<file path="config.mk">
export PLATFORM = ihp-sg13g2
export DESIGN_NAME = csr_access_unit_flat
export DESIGN_NICKNAME = d
export VERILOG_FILES = /design/src/rtl/csr_access_unit_pkg.sv /design/src/rtl/csr_access_unit_if.sv /design/src/rtl/csr_access_unit_alu.sv /design/src/rtl/csr_access_unit.sv /design/src/flat_wrapper.sv
export SDC_FILE = /design/constraint.sdc
export NUM_CORES = 1
export LEC_CHECK = 0
export BUFFER_PORTS_ARGS = -buffer_cell sg13g2_buf_2
export CAP_MARGIN = 10
export CORE_MARGIN = 22
export CORE_UTILIZATION = 58
export DETAILED_ROUTE_END_ITERATION = 10
export GPL_TIMING_DRIVEN = 0
export PLACE_DENSITY = 0.93
export SLEW_MARGIN = 0
export SYNTH_ARGS = -nofsm -noshare
export SYNTH_HDL_FRONTEND = slang
export SYNTH_SLANG_ARGS = --single-unit
</file>
<file path="constraint.sdc">
create_clock -name clk -period 6.2 [get_ports clk]
set_clock_uncertainty 0.05 [all_clocks]
set_input_delay 1.24 -clock clk [delete_from_list [all_inputs] [get_ports clk]]
set_output_delay 1.24 -clock clk [all_outputs]
set_load 0.01 [all_outputs]
</file>
<file path="src/rtl/csr_access_unit_pkg.sv">
// Shared types and constants for the CSR access path: sequencer states,
// Zicsr funct3 encodings and machine-mode CSR numbers.
package csr_pkg;

  typedef enum logic [2:0] {
    IDLE  = 3'd0,
    ACC   = 3'd1,
    RD    = 3'd2,
    RWAIT = 3'd3,
    WR    = 3'd4,
    DONE  = 3'd5
  } csr_acc_state_e;

  localparam logic [2:0] F3_RW  = 3'b001;
  localparam logic [2:0] F3_RS  = 3'b010;
  localparam logic [2:0] F3_RC  = 3'b011;
  localparam logic [2:0] F3_RWI = 3'b101;
  localparam logic [2:0] F3_RSI = 3'b110;
  localparam logic [2:0] F3_RCI = 3'b111;

  localparam logic [11:0] CSR_MSTATUS   = 12'h300;
  localparam logic [11:0] CSR_MIE       = 12'h304;
  localparam logic [11:0] CSR_MTVEC     = 12'h305;
  localparam logic [11:0] CSR_MEPC      = 12'h341;
  localparam logic [11:0] CSR_MIP       = 12'h344;
  localparam logic [11:0] CSR_MCYCLE    = 12'hB00;
  localparam logic [11:0] CSR_MINSTRET  = 12'hB02;
  localparam logic [11:0] CSR_MCYCLEH   = 12'hB80;
  localparam logic [11:0] CSR_MINSTRETH = 12'hB82;

  // funct3 000 and 100 are not Zicsr operations
  function automatic logic f3_illegal(input logic [2:0] f3);
    return (f3[1:0] == 2'b00);
  endfunction

endpackage

</file>
<file path="src/rtl/csr_access_unit_if.sv">
// Request/response bus from execute plus the strobe bus toward the CSR block.
interface csr_access_unit_if #(
  parameter int DW = 32,
  parameter int AW = 12
);
  logic          req_valid;
  logic          req_ready;
  logic [2:0]    req_funct3;
  logic [AW-1:0] req_csr;
  logic [DW-1:0] req_rs1_data;
  logic [4:0]    req_zimm;
  logic          req_rs1_zero;
  logic          req_rd_zero;
  logic          rsp_valid;
  logic [DW-1:0] rsp_data;
  logic          rsp_illegal;
  logic [AW-1:0] csr_addr;
  logic [DW-1:0] csr_write_data;
  logic          csr_en;
  logic          csr_read;
  logic          csr_write;
  logic [DW-1:0] csr_read_data;
  logic          Istall;
  logic          Dstall;

  modport slave (
    input  req_valid, req_funct3, req_csr, req_rs1_data, req_zimm,
           req_rs1_zero, req_rd_zero, csr_read_data, Istall, Dstall,
    output req_ready, rsp_valid, rsp_data, rsp_illegal,
           csr_addr, csr_write_data, csr_en, csr_read, csr_write
  );

  modport master (
    output req_valid, req_funct3, req_csr, req_rs1_data, req_zimm,
           req_rs1_zero, req_rd_zero, csr_read_data, Istall, Dstall,
    input  req_ready, rsp_valid, rsp_data, rsp_illegal,
           csr_addr, csr_write_data, csr_en, csr_read, csr_write
  );
endinterface

</file>
<file path="src/rtl/csr_access_unit_alu.sv">
// Read-modify-write datapath: new CSR value from the old value and operand.
module csr_alu
  import csr_pkg::*;
#(
  parameter int DW = 32
) (
  input  logic [DW-1:0] old,
  input  logic [DW-1:0] operand,
  input  logic [1:0]    op,
  output logic [DW-1:0] result
);

  always_comb begin
    result = old;
    case (op)
      F3_RW[1:0]: result = operand;
      F3_RS[1:0]: result = old | operand;
      F3_RC[1:0]: result = old & ~operand;
      default:    result = old;
    endcase
  end

endmodule

</file>
<file path="src/rtl/csr_access_unit.sv">
// Sequences one Zicsr instruction at a time into CSR block strobes and
// returns the old CSR value.
//
//   state | meaning
//   IDLE  | ready for a request
//   ACC   | single-access swap (RW/RWI), read only when rd != x0
//   RD    | read phase of a set/clear
//   RWAIT | capture registered read data, compute new value
//   WR    | write phase of a set/clear
//   DONE  | one-cycle response
module csr_access_unit
  import csr_pkg::*;
#(
  parameter int DW = 32,
  parameter int AW = 12
) (
  input logic         clk,
  input logic         rst,
  csr_access_unit_if.slave bus
);

  csr_acc_state_e state, state_nxt;

  logic [AW-1:0] addr_q;
  logic [1:0]    op_q;
  logic [DW-1:0] opnd_q;
  logic          rs1_zero_q;
  logic          rd_zero_q;
  logic [DW-1:0] old_q;
  logic [DW-1:0] wdata_q;
  logic          ill_q;

  logic          stall;
  logic          accept;
  logic [DW-1:0] req_opnd;
  logic [DW-1:0] alu_res;

  assign stall    = bus.Istall | bus.Dstall;
  assign accept   = (state == IDLE) && bus.req_valid;
  assign req_opnd = bus.req_funct3[2] ? {{(DW-5){1'b0}}, bus.req_zimm} : bus.req_rs1_data;

  csr_alu #(.DW(DW)) u_alu (
    .old     (bus.csr_read_data),
    .operand (opnd_q),
    .op      (op_q),
    .result  (alu_res)
  );

  always_ff @(posedge clk or posedge rst) begin
    if (rst) state <= IDLE;
    else     state <= state_nxt;
  end

  always_ff @(posedge clk or posedge rst) begin
    if (rst) begin
      addr_q     <= '0;
      op_q       <= '0;
      opnd_q     <= '0;
      rs1_zero_q <= 1'b0;
      rd_zero_q  <= 1'b0;
      old_q      <= '0;
      wdata_q    <= '0;
      ill_q      <= 1'b0;
    end else begin
      if (accept) begin
        addr_q     <= bus.req_csr;
        op_q       <= bus.req_funct3[1:0];
        opnd_q     <= req_opnd;
        rs1_zero_q <= bus.req_rs1_zero;
        rd_zero_q  <= bus.req_rd_zero;
        old_q      <= '0;
        wdata_q    <= '0;
        ill_q      <= f3_illegal(bus.req_funct3);
      end
      // read data is registered in the CSR block, so it is valid here
      if (state == RWAIT) begin
        old_q   <= bus.csr_read_data;
        wdata_q <= alu_res;
      end
    end
  end

  always_comb begin
    state_nxt          = state;
    bus.req_ready      = 1'b0;
    bus.rsp_valid      = 1'b0;
    bus.rsp_data       = '0;
    bus.rsp_illegal    = 1'b0;
    bus.csr_addr       = addr_q;
    bus.csr_write_data = '0;
    bus.csr_en         = 1'b0;
    bus.csr_read       = 1'b0;
    bus.csr_write      = 1'b0;
    case (state)
      IDLE: begin
        bus.req_ready = 1'b1;
        bus.csr_addr  = '0;
        if (bus.req_valid) begin
          if (f3_illegal(bus.req_funct3))               state_nxt = DONE;
          else if (bus.req_funct3[1:0] == F3_RW[1:0])   state_nxt = ACC;
          else                                          state_nxt = RD;
        end
      end
      ACC: begin
        bus.csr_en         = 1'b1;
        bus.csr_write      = 1'b1;
        bus.csr_write_data = opnd_q;
        bus.csr_read       = !rd_zero_q;
        if (!stall) state_nxt = rd_zero_q ? DONE : RWAIT;
      end
      RD: begin
        bus.csr_en   = 1'b1;
        bus.csr_read = 1'b1;
        if (!stall) state_nxt = RWAIT;
      end
      RWAIT: begin
        if (op_q == F3_RW[1:0] || rs1_zero_q) state_nxt = DONE;
        else                                  state_nxt = WR;
      end
      WR: begin
        bus.csr_en         = 1'b1;
        bus.csr_write      = 1'b1;
        bus.csr_write_data = wdata_q;
        if (!stall) state_nxt = DONE;
      end
      DONE: begin
        bus.rsp_valid   = 1'b1;
        bus.rsp_data    = old_q;
        bus.rsp_illegal = ill_q;
        state_nxt       = IDLE;
      end
      default: state_nxt = IDLE;
    endcase
  end

endmodule

</file>
<file path="src/flat_wrapper.sv">
// flat-port wrapper written by rule: the top's interface ports become plain ports
module csr_access_unit_flat import csr_pkg::*;
#(
  parameter int DW = 32,
  parameter int AW = 12
)
  (clk, rst, bus_req_valid, bus_req_funct3, bus_req_csr, bus_req_rs1_data, bus_req_zimm, bus_req_rs1_zero, bus_req_rd_zero, bus_csr_read_data, bus_Istall, bus_Dstall, bus_req_ready, bus_rsp_valid, bus_rsp_data, bus_rsp_illegal, bus_csr_addr, bus_csr_write_data, bus_csr_en, bus_csr_read, bus_csr_write);
  csr_access_unit_if #(.DW(DW), .AW(AW)) bus_i ();
  input logic clk;
  input logic rst;
  input wire logic [$bits(bus_i.req_valid)-1:0] bus_req_valid;
  input wire logic [$bits(bus_i.req_funct3)-1:0] bus_req_funct3;
  input wire logic [$bits(bus_i.req_csr)-1:0] bus_req_csr;
  input wire logic [$bits(bus_i.req_rs1_data)-1:0] bus_req_rs1_data;
  input wire logic [$bits(bus_i.req_zimm)-1:0] bus_req_zimm;
  input wire logic [$bits(bus_i.req_rs1_zero)-1:0] bus_req_rs1_zero;
  input wire logic [$bits(bus_i.req_rd_zero)-1:0] bus_req_rd_zero;
  input wire logic [$bits(bus_i.csr_read_data)-1:0] bus_csr_read_data;
  input wire logic [$bits(bus_i.Istall)-1:0] bus_Istall;
  input wire logic [$bits(bus_i.Dstall)-1:0] bus_Dstall;
  output wire logic [$bits(bus_i.req_ready)-1:0] bus_req_ready;
  output wire logic [$bits(bus_i.rsp_valid)-1:0] bus_rsp_valid;
  output wire logic [$bits(bus_i.rsp_data)-1:0] bus_rsp_data;
  output wire logic [$bits(bus_i.rsp_illegal)-1:0] bus_rsp_illegal;
  output wire logic [$bits(bus_i.csr_addr)-1:0] bus_csr_addr;
  output wire logic [$bits(bus_i.csr_write_data)-1:0] bus_csr_write_data;
  output wire logic [$bits(bus_i.csr_en)-1:0] bus_csr_en;
  output wire logic [$bits(bus_i.csr_read)-1:0] bus_csr_read;
  output wire logic [$bits(bus_i.csr_write)-1:0] bus_csr_write;
  assign bus_i.req_valid = bus_req_valid;
  assign bus_i.req_funct3 = bus_req_funct3;
  assign bus_i.req_csr = bus_req_csr;
  assign bus_i.req_rs1_data = bus_req_rs1_data;
  assign bus_i.req_zimm = bus_req_zimm;
  assign bus_i.req_rs1_zero = bus_req_rs1_zero;
  assign bus_i.req_rd_zero = bus_req_rd_zero;
  assign bus_i.csr_read_data = bus_csr_read_data;
  assign bus_i.Istall = bus_Istall;
  assign bus_i.Dstall = bus_Dstall;
  assign bus_req_ready = bus_i.req_ready;
  assign bus_rsp_valid = bus_i.rsp_valid;
  assign bus_rsp_data = bus_i.rsp_data;
  assign bus_rsp_illegal = bus_i.rsp_illegal;
  assign bus_csr_addr = bus_i.csr_addr;
  assign bus_csr_write_data = bus_i.csr_write_data;
  assign bus_csr_en = bus_i.csr_en;
  assign bus_csr_read = bus_i.csr_read;
  assign bus_csr_write = bus_i.csr_write;
  csr_access_unit #(.DW(DW), .AW(AW)) u_core (.clk(clk), .rst(rst), .bus(bus_i));
endmodule
</file>
==> results.md, run 1 <==
- Area grow syn2layout: 32.18%
- Row count: 36
- Worst VDD drop: 2.906 mV
- Antenna-violating nets left: 0
- TritonCTS clock tree: built
- Starting Density: 0.5953
- Critical Path Sink Type: output pin
- Slew margin rel.: 0.8842
- Tapcells: 0
- Post-synthesis sequential area ratio: 0.5040
- Status: finished with violations
- RSZ-0062 raised after global routing: false
- Reg-to-reg startpoint: u_core.state[1]
- Slew Limit Fails: 0
- Achievable Freq: 325.0 MHz
- Post-DP Area: 13340 um2
- Seq pwr share: 0.416
- Design area: 14910 um2
- CTS sink cnt: 116
- Dpl ws: 3524 ps
- Failing checks: fanout limit
- Largest family of logic cells by synthesized area: compound AO/OA/AOI/OAI gates
- TritonCTS Buffers: 49
- Final core occ: 0.7869
- Slew @ Worst Pin: 290.3 ps
- Share of post-route cells with drive strength above 1: 0.2801
- Clk Tree Root Cell: buf_8
- Comb power frac: 0.299
- Die width: 183.4 um
- I/O Buffers: 171
- Post-cts sizing count: 0
- Kind of critical path: flip-flop to output pin
- Pint: 2.727 mW
- CP top delay family: buffers and inverters
- IO Pins: 173
- Xor-xnor portion of the synthesized cell area: 0.04120
- DR pass1 iterations: 5
- Nets@finish: 1052
- Max-fanout violation count: 1
- Via count: 6260
- # hold bufs at CTS: 0
- Worst r2r dst: u_core.old_q[14]
- Setup ws final: 3123 ps
- Mapped Cells: 669
- Die ar.: 33650 um2
- CP startpoint: u_core.state[1]
- Placed cells: 910
- CTS max path bufs: 3
- CP required: 4910 ps
- CP bufs+invs: 7
- Synth warn: 1
- Power, Total: 3.799 mW
- Critical path arrival: 1790 ps
- Power Dens Cells: 254.9 nW/um2
- #FFs+latches synth: 116
- Post-synthesis compound-gate area fraction: 0.1737
- Area of the mapped netlist: 11280 um2
- Netlist cell types: 23
- Proportion of power drawn by the clock network: 0.285
- Period minus WS final: 3077 ps
- Vias/cell: 6.447
- Slowest CP cell: buf_1
- Worst path max stage delay: 190 ps
- WP depth: 10
- Drt initial violations: 467
- Simple logic cell fraction of the synthesized area: 0.1516
- Drt drc: 0
- Reg clk slew, reported paths: 20 ps
- Critical-path cell list: buf_4 -> buf_1 -> nor2_1 -> and2_1 -> buf_2 -> buf_4 -> buf_1 -> a22oi_1 -> inv_1 -> buf_2
- Clock Latency Late Sink: 360 ps
- CP Max Fanout: 8
- Setup TNS: 0 ps
- Finished Layout Cells: 971
- End of the critical path: bus_csr_write_data[19]
- NetSw: 1.072 mW
- Static Leak: 397.1 nW
- GRT overflow: 0
- Mux cell area share after synthesis: 0.02736
- N_diodes: 0
- R2R depth: 11
- Most common flop cell mapped by yosys: dfrbpq_1
- Final Cycle Share: 0.4963
- CP startpoint kind: flip-flop
- Worst hold slack: 238.0 ps
- Synthesized area per cell: 16.86 um2
- Initial antenna violation count: 0
- Largest net degree at the start of global routing: 17
- Chip height: 183.4 um
- Final setup violation count: 0
- Most common cell after layout, fill and taps aside: buf_2
- Drt total wl: 30930 um
- R2r setup slk: 4470 ps
- Max-cap viol count: 0
- Final hold vios: 0
- Mapped Nets: 760
- DP Wirelength: 22890 um
- DR WL/cell: 31.85 um
- Commonest non-fill, non-tap cells in the layout: buf_2 (187), dfrbpq_1 (116), buf_1 (80)
- Switching Share: 0.2821
- H-tree levels: 5
- Core area: 18940 um2
- GRT Util Overall: 0.1230
- Worst min path class: flip-flop to flip-flop
- First-pass GRT wire length: 46120 um
- Placer Congestion: 0.5417
- Vias in the first global route: 6183
- Post-CTS Setup Repair Bufs: 0
## how the worst min path moves through the flow
| stage | from | to | cells after the start |
|---|---|---|---|
| final | u_core.old_q[22] | u_core.old_q[22] | 2 |
| after global routing | u_core.old_q[23] | u_core.old_q[23] | 2 |
| after CTS | u_core.old_q[23] | u_core.old_q[23] | 2 |
| after detailed placement | u_core.old_q[26] | u_core.old_q[26] | 2 |
| after global placement | u_core.old_q[24] | u_core.old_q[24] | 2 |
| after floorplan | u_core.old_q[0] | u_core.old_q[0] | 2 |
## power by group through the flow
stage	registers, mW	logic [mW]	clock network (mW)
floorplan	1.54	0.715	0
global placement	1.57	0.994	0
detailed placement	1.58	1.10	0
CTS	1.58	1.12	1.08
global route	1.60	1.23	1.12
finish	1.58	1.14	1.08
## routing by layer
metal | GRT usage | wire, um | up-vias
Metal5 | 0 | 35 | -
Metal4 | 0.01974 | 2823 | 5
Metal3 | 0.1701 | 12120 | 387
Metal2 | 0.3231 | 15950 | 2904
Metal1 | - | - | 2964
## synth_stat cells (6+ instances only)
master | count | area, um2
and2_1 | 37 | 335.7
nand2b_1 | 31 | 281.2
dfrbpq_1 | 116 | 5683
buf_4 | 25 | 362.9
mux2_1 | 17 | 308.4
nor2_1 | 6 | 43.55
nor2b_1 | 22 | 199.6
a21oi_1 | 10 | 90.72
o21ai_1 | 67 | 607.8
a22oi_1 | 32 | 347.2
xnor2_1 | 32 | 464.5
buf_2 | 16 | 145.2
nand2_1 | 67 | 486.3
buf_1 | 10 | 72.58
nand3_1 | 32 | 290.3
a21o_1 | 33 | 419.1
buf_8 | 9 | 212.3
inv_1 | 66 | 359.3
a221oi_1 | 34 | 493.5
## area by class of cell
cell class | count | area (um2)
Buffer | 60 | 792.9
Sequential cell | 116 | 5683
Inverter | 66 | 359.3
Multi-Input combinational cell | 427 | 4442
Timing Repair Buffer | 241 | 2059
Fill cell | 706 | 4037
Clock buffer | 49 | 1504
Clock inverter | 12 | 65.32
## tightest hold or removal path, stage by stage, from the launching register on
cell and delay (ps):
dfrbpq_1 170, nand3_1 40, o21ai_1 40
## flip-flops by register name (all words and copies together) (netlist names)
register,cells
u_core.rs1_zero_q,1
u_core.old_q,32
u_core.rd_zero_q,1
u_core.state,3
u_core.addr_q,12
u_core.wdata_q,32
u_core.opnd_q,32
u_core.ill_q,1
u_core.op_q,2
## logic make-up (layout without fill, tap and decap cells)
| logic type | Yosys count | count (layout) |
|---|---|---|
| AND/OR/NAND/NOR | 202 | 202 |
| XOR/XNOR | 32 | 32 |
| AO/OA/AOI/OAI | 176 | 176 |
| multiplexers | 17 | 17 |
| buffers and inverters | 126 | 428 |
| flip-flops | 116 | 116 |
Power figures use the tool's default switching activity.
==> run 2: changes to the inputs <==
Settings changed: CORE_UTILIZATION 58 to 54, PLACE_DENSITY 0.93 to 0.88.
Clock period 6.2 ns to 3.2 ns, I/O delays scaled along.
==> run 2 against run 1 <==
  * The flow still finishes with violations (fanout limit)
  * Critical endpoint is now bus_csr_write_data[24]
  * Worst hold slack worse by 4.5 ps
  * Via count shrank 5.7%
  * Total power up 92%
  * Largest power group unchanged
  * Sequential power up 93%
  * First-iteration DRC count fell by 3.9%
  * Clock-buffer cell count is the same
  * Register-to-register slack got worse by 2900 ps
  * Cell count stayed put
  * Worst setup slack lost 2400 ps
  * Sequential cell count is the same
  * Combinational power rose by 89%
  * Core utilization shrank 6.6 points
==> results.md, run 2 (synthesized netlist as in run 1, its figures left out) <==
- Status: finished with violations
- Failing checks: fanout limit
- Initial antenna violation count: 0
- Power, Total: 7.291 mW
- GRT overflow: 0
- Slew Limit Fails: 0
- Slew @ Worst Pin: 302.5 ps
- TritonCTS Buffers: 49
- Critical path arrival: 1770 ps
- FF/Latch Area: 5683 um2
- Layout fillers: 925
- Max-cap viol count: 0
- Placed cells: 910
- Clock Latency Late Sink: 360 ps
- Critical-path cell list: buf_4 -> buf_1 -> nor2_1 -> and2_1 -> buf_2 -> buf_4 -> buf_1 -> a22oi_1 -> inv_1 -> buf_2
- RSZ-0062 raised after global routing: false
- Slew margin rel.: 0.8794
- DP Wirelength: 22430 um
- R2R depth: 11
- CTS sink cnt: 116
- Reg-to-reg startpoint: u_core.state[1]
- Placer Congestion: 0.5371
- Reg clk slew, reported paths: 20 ps
- Die width: 188.5 um
- WL Metal4: 1784 um
- Hold_sp: u_core.old_q[1]
- Kind of critical path: flip-flop to output pin
- Max-fanout violation count: 1
- Final hold vios: 0
- Share of post-route cells with drive strength above 1: 0.2801
- Drt total wl: 29090 um
- Tapcells: 0
- Clk Tree Root Cell: buf_8
- CP startpoint kind: flip-flop
- Die ar.: 35530 um2
- Worst hold endpoint: u_core.old_q[1]
- Period minus WS final: 2460 ps
- Vias in the first global route: 6026
- # hold bufs at CTS: 0
- IO Pins: 173
- Most common cell after layout, fill and taps aside: buf_2
- Drt drc: 0
- Largest net degree at the start of global routing: 17
- Antenna-violating nets left: 0
- Area grow syn2layout: 32.18%
- Worst VDD drop: 10.63 mV
- CP Max Fanout: 8
- Worst path max stage delay: 190 ps
- I/O Buffers: 171
- CTS max path bufs: 3
- DR pass1 iterations: 5
- Row count: 38
- CP required: 2510 ps
- Via count: 5904
- Worst r2r dst: u_core.old_q[11]
- Drt initial violations: 449
- First-pass GRT wire length: 44140 um
- Hold Crit Depth: 2
- Starting Density: 0.5452
- H-tree levels: 5
- Core area: 20680 um2
- Vias/cell: 6.080
- WL Metal2: 15400 um
- Setup TNS: 0 ps
- Power Dens Cells: 489.2 nW/um2
- Final setup violation count: 0
- Achievable Freq: 406.5 MHz
- Chip height: 188.5 um
- Slowest CP cell: dfrbpq_1
- Nets@finish: 1052
- GRT Util Overall: 0.1095
- R2r setup slk: 1520 ps
- Commonest non-fill, non-tap cells in the layout: buf_2 (187), dfrbpq_1 (116), buf_1 (80)
- Metal3 WL: 11900 um
- Worst min path class: flip-flop to flip-flop
- Final core occ: 0.7206
- Highest routing layer actually used: Metal5
- Post-cts sizing count: 0
- Final Cycle Share: 0.7687
- Top Registers: u_core.old_q x32, u_core.opnd_q x32, u_core.wdata_q x32
- N_diodes: 0
- DR WL/cell: 29.96 um
- Footprint of the multi-input gates: 4442 um2
- Finished Layout Cells: 971
- Critical Path Sink Type: output pin
- TritonCTS clock tree: built
- Post-CTS Setup Repair Bufs: 0
- Static Leak: 488.5 nW
run 2: worst max-delay path, delay by kind of cell, from the launching register on:
kind,cells,cell delay [ps]
AOI/OAI and AO/OA,1,160
buffers and inverters,7,800
DFF,1,190
and+or+nand+nor,2,250
run 2: layout make-up:
cell class / count / share of cell area
clock inverter: 12 / 0.004382
multi-input combinational: 427 / 0.2980
clock buffer: 49 / 0.1009
inverter: 66 / 0.02410
buffer: 60 / 0.05320
sequential: 116 / 0.3813
timing repair buffer: 241 / 0.1382
run 2: how the worst max path moves through the flow:
stage,start,end,slack [ps],cells past startpoint
floorplan,rst,u_core.addr_q[0],310,1
global placement,rst,u_core.old_q[6],-450,2
detailed placement,u_core.state[1],bus_rsp_data[9],1160,9
CTS,u_core.state[1],bus_csr_write_data[24],750,10
global route,u_core.state[1],bus_csr_write_data[24],630,10
finish,u_core.state[1],bus_csr_write_data[24],740,10
run 2: routing by layer:
metal / vias to the layer above / track usage
Metal1: 2965 / -
Metal2: 2706 / 0.2853
Metal3: 231 / 0.1595
Metal4: 2 / 0.009045
Metal5: - / 0
run 2: report_power, final:
group          switching (mW)  internal (mW)
logic                    1.15           1.00
clock network           0.598           1.49
registers               0.262           2.79
total                    2.01           5.28
run 2: through the flow:
stage          cell area [um2]  worst slack (ps)  hold WS [ps]
5_1_grt                  14910             629.0         249.3
2_1_floorplan            11280             313.4         215.7
3_3_place_gp             12830            -454.4         224.6
6_report                 14910             740.1         233.4
3_5_place_dp             13340              1163         229.3
4_1_cts                  14910             748.0         235.4
==> run 3: changes to the inputs <==
Settings changed: ABC_AREA from default to 1, CORE_UTILIZATION 54 to 49, PLACE_DENSITY 0.88 to 0.85.
Clock period 3.2 ns to 2 ns, I/O delays scaled along.
==> run 3 against run 2 <==
  * The run still ends with fanout limit unresolved
  * Total power increased by 62%
  * Global-route usage down 0.18 points
  * Clock power increased by 59%
  * Cell count rose by 9.0%
  * Die area increased by 6.0%
  * Non-clock buffer count is 11 lower
  * Routed wire length is 3.5% higher
  * Via count is 6.6% higher
  * Combinational power grew 69%
  * Register-to-register slack lost 1300 ps
  * Worst hold slack worse by 84 ps
  * Critical path depth decreased by 3
  * Largest cell class unchanged
==> results.md, run 3 <==
- Vias/cell: 5.948
- Metal3 WL: 12710 um
- WL Metal2: 15340 um
- Final Cycle Share: 0.9514
- Antenna-violating nets left: 0
- Area of the mapped netlist: 11040 um2
- Dpl ws: 212.6 ps
- Clock Latency Late Sink: 370 ps
- GRT Util Overall: 0.1077
- Mapped Nets: 849
- Via count: 6293
- Period minus WS final: 1903 ps
- Simple logic cell fraction of the synthesized area: 0.1889
- Leading cell types by count after synthesis: o21ai_1 (173), nand2_1 (153), dfrbpq_1 (116)
- Achievable Freq: 525.5 MHz
- Count leader, synth: o21ai_1
- Largest family of logic cells by synthesized area: simple AND/OR/NAND/NOR gates
- H-tree levels: 5
- Post-synthesis sequential area ratio: 0.5150
- Commonest non-fill, non-tap cells in the layout: buf_2 (196), o21ai_1 (173), nand2_1 (153)
- CP startpoint kind: flip-flop
- Kind of critical path: flip-flop to output pin
- Final hold vios: 0
- Slew Limit Fails: 0
- CP startpoint: u_core.state[1]
- Post-CTS Setup Repair Bufs: 0
- Power, Total: 11.80 mW
- WL Metal4: 2046 um
- # hold bufs at CTS: 0
- Post-synthesis compound-gate area fraction: 0.1661
- Netlist cell types: 21
- TritonCTS Buffers: 49
- Die ar.: 37660 um2
- DR WL/cell: 28.46 um
- Clk Tree Root Cell: buf_8
- Slew margin rel.: 0.8186
- Failing checks: fanout limit
- Mapped Cells: 758
- GRT overflow: 0
- Starting Density: 0.4998
- Mux cell area share after synthesis: 0.006577
- Row count: 39
- #FFs+latches synth: 116
- Synth top area cells: dfrbpq_1 (51%), o21ai_1 (14%), nand2_1 (10%), inv_1 (5.7%), nand3_1 (3.8%)
- Initial antenna violation count: 0
- Setup TNS: 0 ps
- Area grow syn2layout: 33.08%
- Most common flop cell mapped by yosys: dfrbpq_1
- IO Pins: 173
- CTS max path bufs: 3
- Synthesized area per cell: 14.56 um2
- DP Wirelength: 24010 um
- Cell accounting for the most synthesized area: dfrbpq_1
- Final setup violation count: 0
- Layout fillers: 1106
- Max-fanout violation count: 1
- Worst VDD drop: 11.74 mV
- Static Leak: 576.6 nW
- Synth warn: 1
- Drt total wl: 30110 um
- Post-synth top area share: 0.5150
- N_diodes: 0
- Reg clk slew, reported paths: 20 ps
- Tapcells: 0
- Post-DP Area: 13080 um2
- Drt drc: 0
- Worst min path class: input port to flip-flop
- I/O Buffers: 172
- Placer Congestion: 0.5303
- Vias in the first global route: 6092
- Nets@finish: 1139
- TritonCTS clock tree: built
- CP Max Fanout: 8
- Xor-xnor portion of the synthesized cell area: 0.001315
- Drt initial violations: 390
- Status: finished with violations
- Die width: 194.1 um
- CTS sink cnt: 116
- Power Dens Cells: 803.8 nW/um2
- Largest net degree at the start of global routing: 17
- Core area: 22080 um2
- Design area: 14690 um2
- Share of post-route cells with drive strength above 1: 0.2628
- Chip height: 194.1 um
- First-pass GRT wire length: 44630 um
- Reg-to-reg startpoint: u_core.state[1]
- Max-cap viol count: 0
- Most common cell after layout, fill and taps aside: buf_2
- Setup ws final: 97.19 ps
- Critical path arrival: 1450 ps
- Top Registers: u_core.old_q x32, u_core.opnd_q x32, u_core.wdata_q x32
- CP required: 1550 ps
- Slew @ Worst Pin: 454.8 ps
- DR pass1 iterations: 4
- Critical Path Sink Type: output pin
- Hold_sp: bus_req_rs1_data[30]
-- run 3: changes by cell type in the layout (fill, tap and decap cells not counted), sizes merged, moves of 11 or more --
cell,previous run,this run
inv,78,130
a21o,33,0
nor2,7,35
xnor2,32,1
nand3,32,46
mux2,17,4
a21oi,10,29
o21ai,67,173
a221oi,34,0
nand2,67,154
a22oi,32,0
buf,350,339
and2,37,1
nand2b,31,7
-- run 3: critical path, cell delays in order (launching register included) --
cell and delay (ps):
dfrbpq_1 220, nor2_2 110, nand2_1 90, buf_8 100, buf_1 90, buf_1 190
o21ai_1 150, buf_2 140
-- run 3: final timing paths --
path,to,slack (ps),cells past startpoint
min reg2reg,u_core.old_q[16],230,2
max,bus_csr_write_data[30],100,7
min in group asynchronous,u_core.opnd_q[4],540,4
min,u_core.opnd_q[30],150,3
max reg2reg,u_core.wdata_q[3],230,10
max in group asynchronous,u_core.wdata_q[16],580,7
-- run 3: area by class of cell --
class,instances,area (um2),share of cell area
clock inverters,12,65.32,0.004448
repair buffers,239,2072,0.1411
clock buffers,49,1504,0.1024
flip-flops and latches,116,5683,0.3870
multi-input cells,473,4004,0.2727
plain buffers,51,696.7,0.04744
inverters,118,660.4,0.04497
-- run 3: logic make-up after synthesis --
family	after synthesis
AND/OR/NAND/NOR	266
AO/OA/AOI/OAI	202
buffers and inverters	169
flip-flops	116
multiplexers	4
XOR/XNOR	1
-- run 3: timing repair --
item / 4_1_cts / 5_1_grt
setup endpoints to repair: 1 / 48
hold endpoints to repair: 0 / 0
gates resized for setup: 1 / 11
pin swaps: 0 / 0
-- run 3: stage by stage --
step | hold WS, ps | util | std cells
after floorplan | 214.7 | - | 758
after global placement | 224.0 | 0.5706 | 930
after detailed placement | 228.1 | 0.5926 | 997
after CTS | 140.4 | 0.6638 | 1058
after global routing | 101.7 | 0.6652 | 1058
final | 149.3 | 0.6652 | 1058
-- run 3: layer usage --
| metal | share of wire | GRT usage | vias to the layer above |
|---|---|---|---|
| Metal1 | - | - | 3091 |
| Metal2 | 0.51 | 0.2782 | 2908 |
| Metal3 | 0.42 | 0.1628 | 291 |
| Metal4 | 0.068 | 0.003259 | 3 |
| Metal5 | 0.00046 | 0 | - |
-- run 3: power breakdown --
| part | switching, mW | total, mW | internal (mW) |
|---|---|---|---|
| combinational | 2.16 | 3.64 | 1.48 |
| clock | 0.935 | 3.32 | 2.38 |
| sequential | 0.293 | 4.85 | 4.56 |
| total | 3.39 | 11.8 | 8.42 |
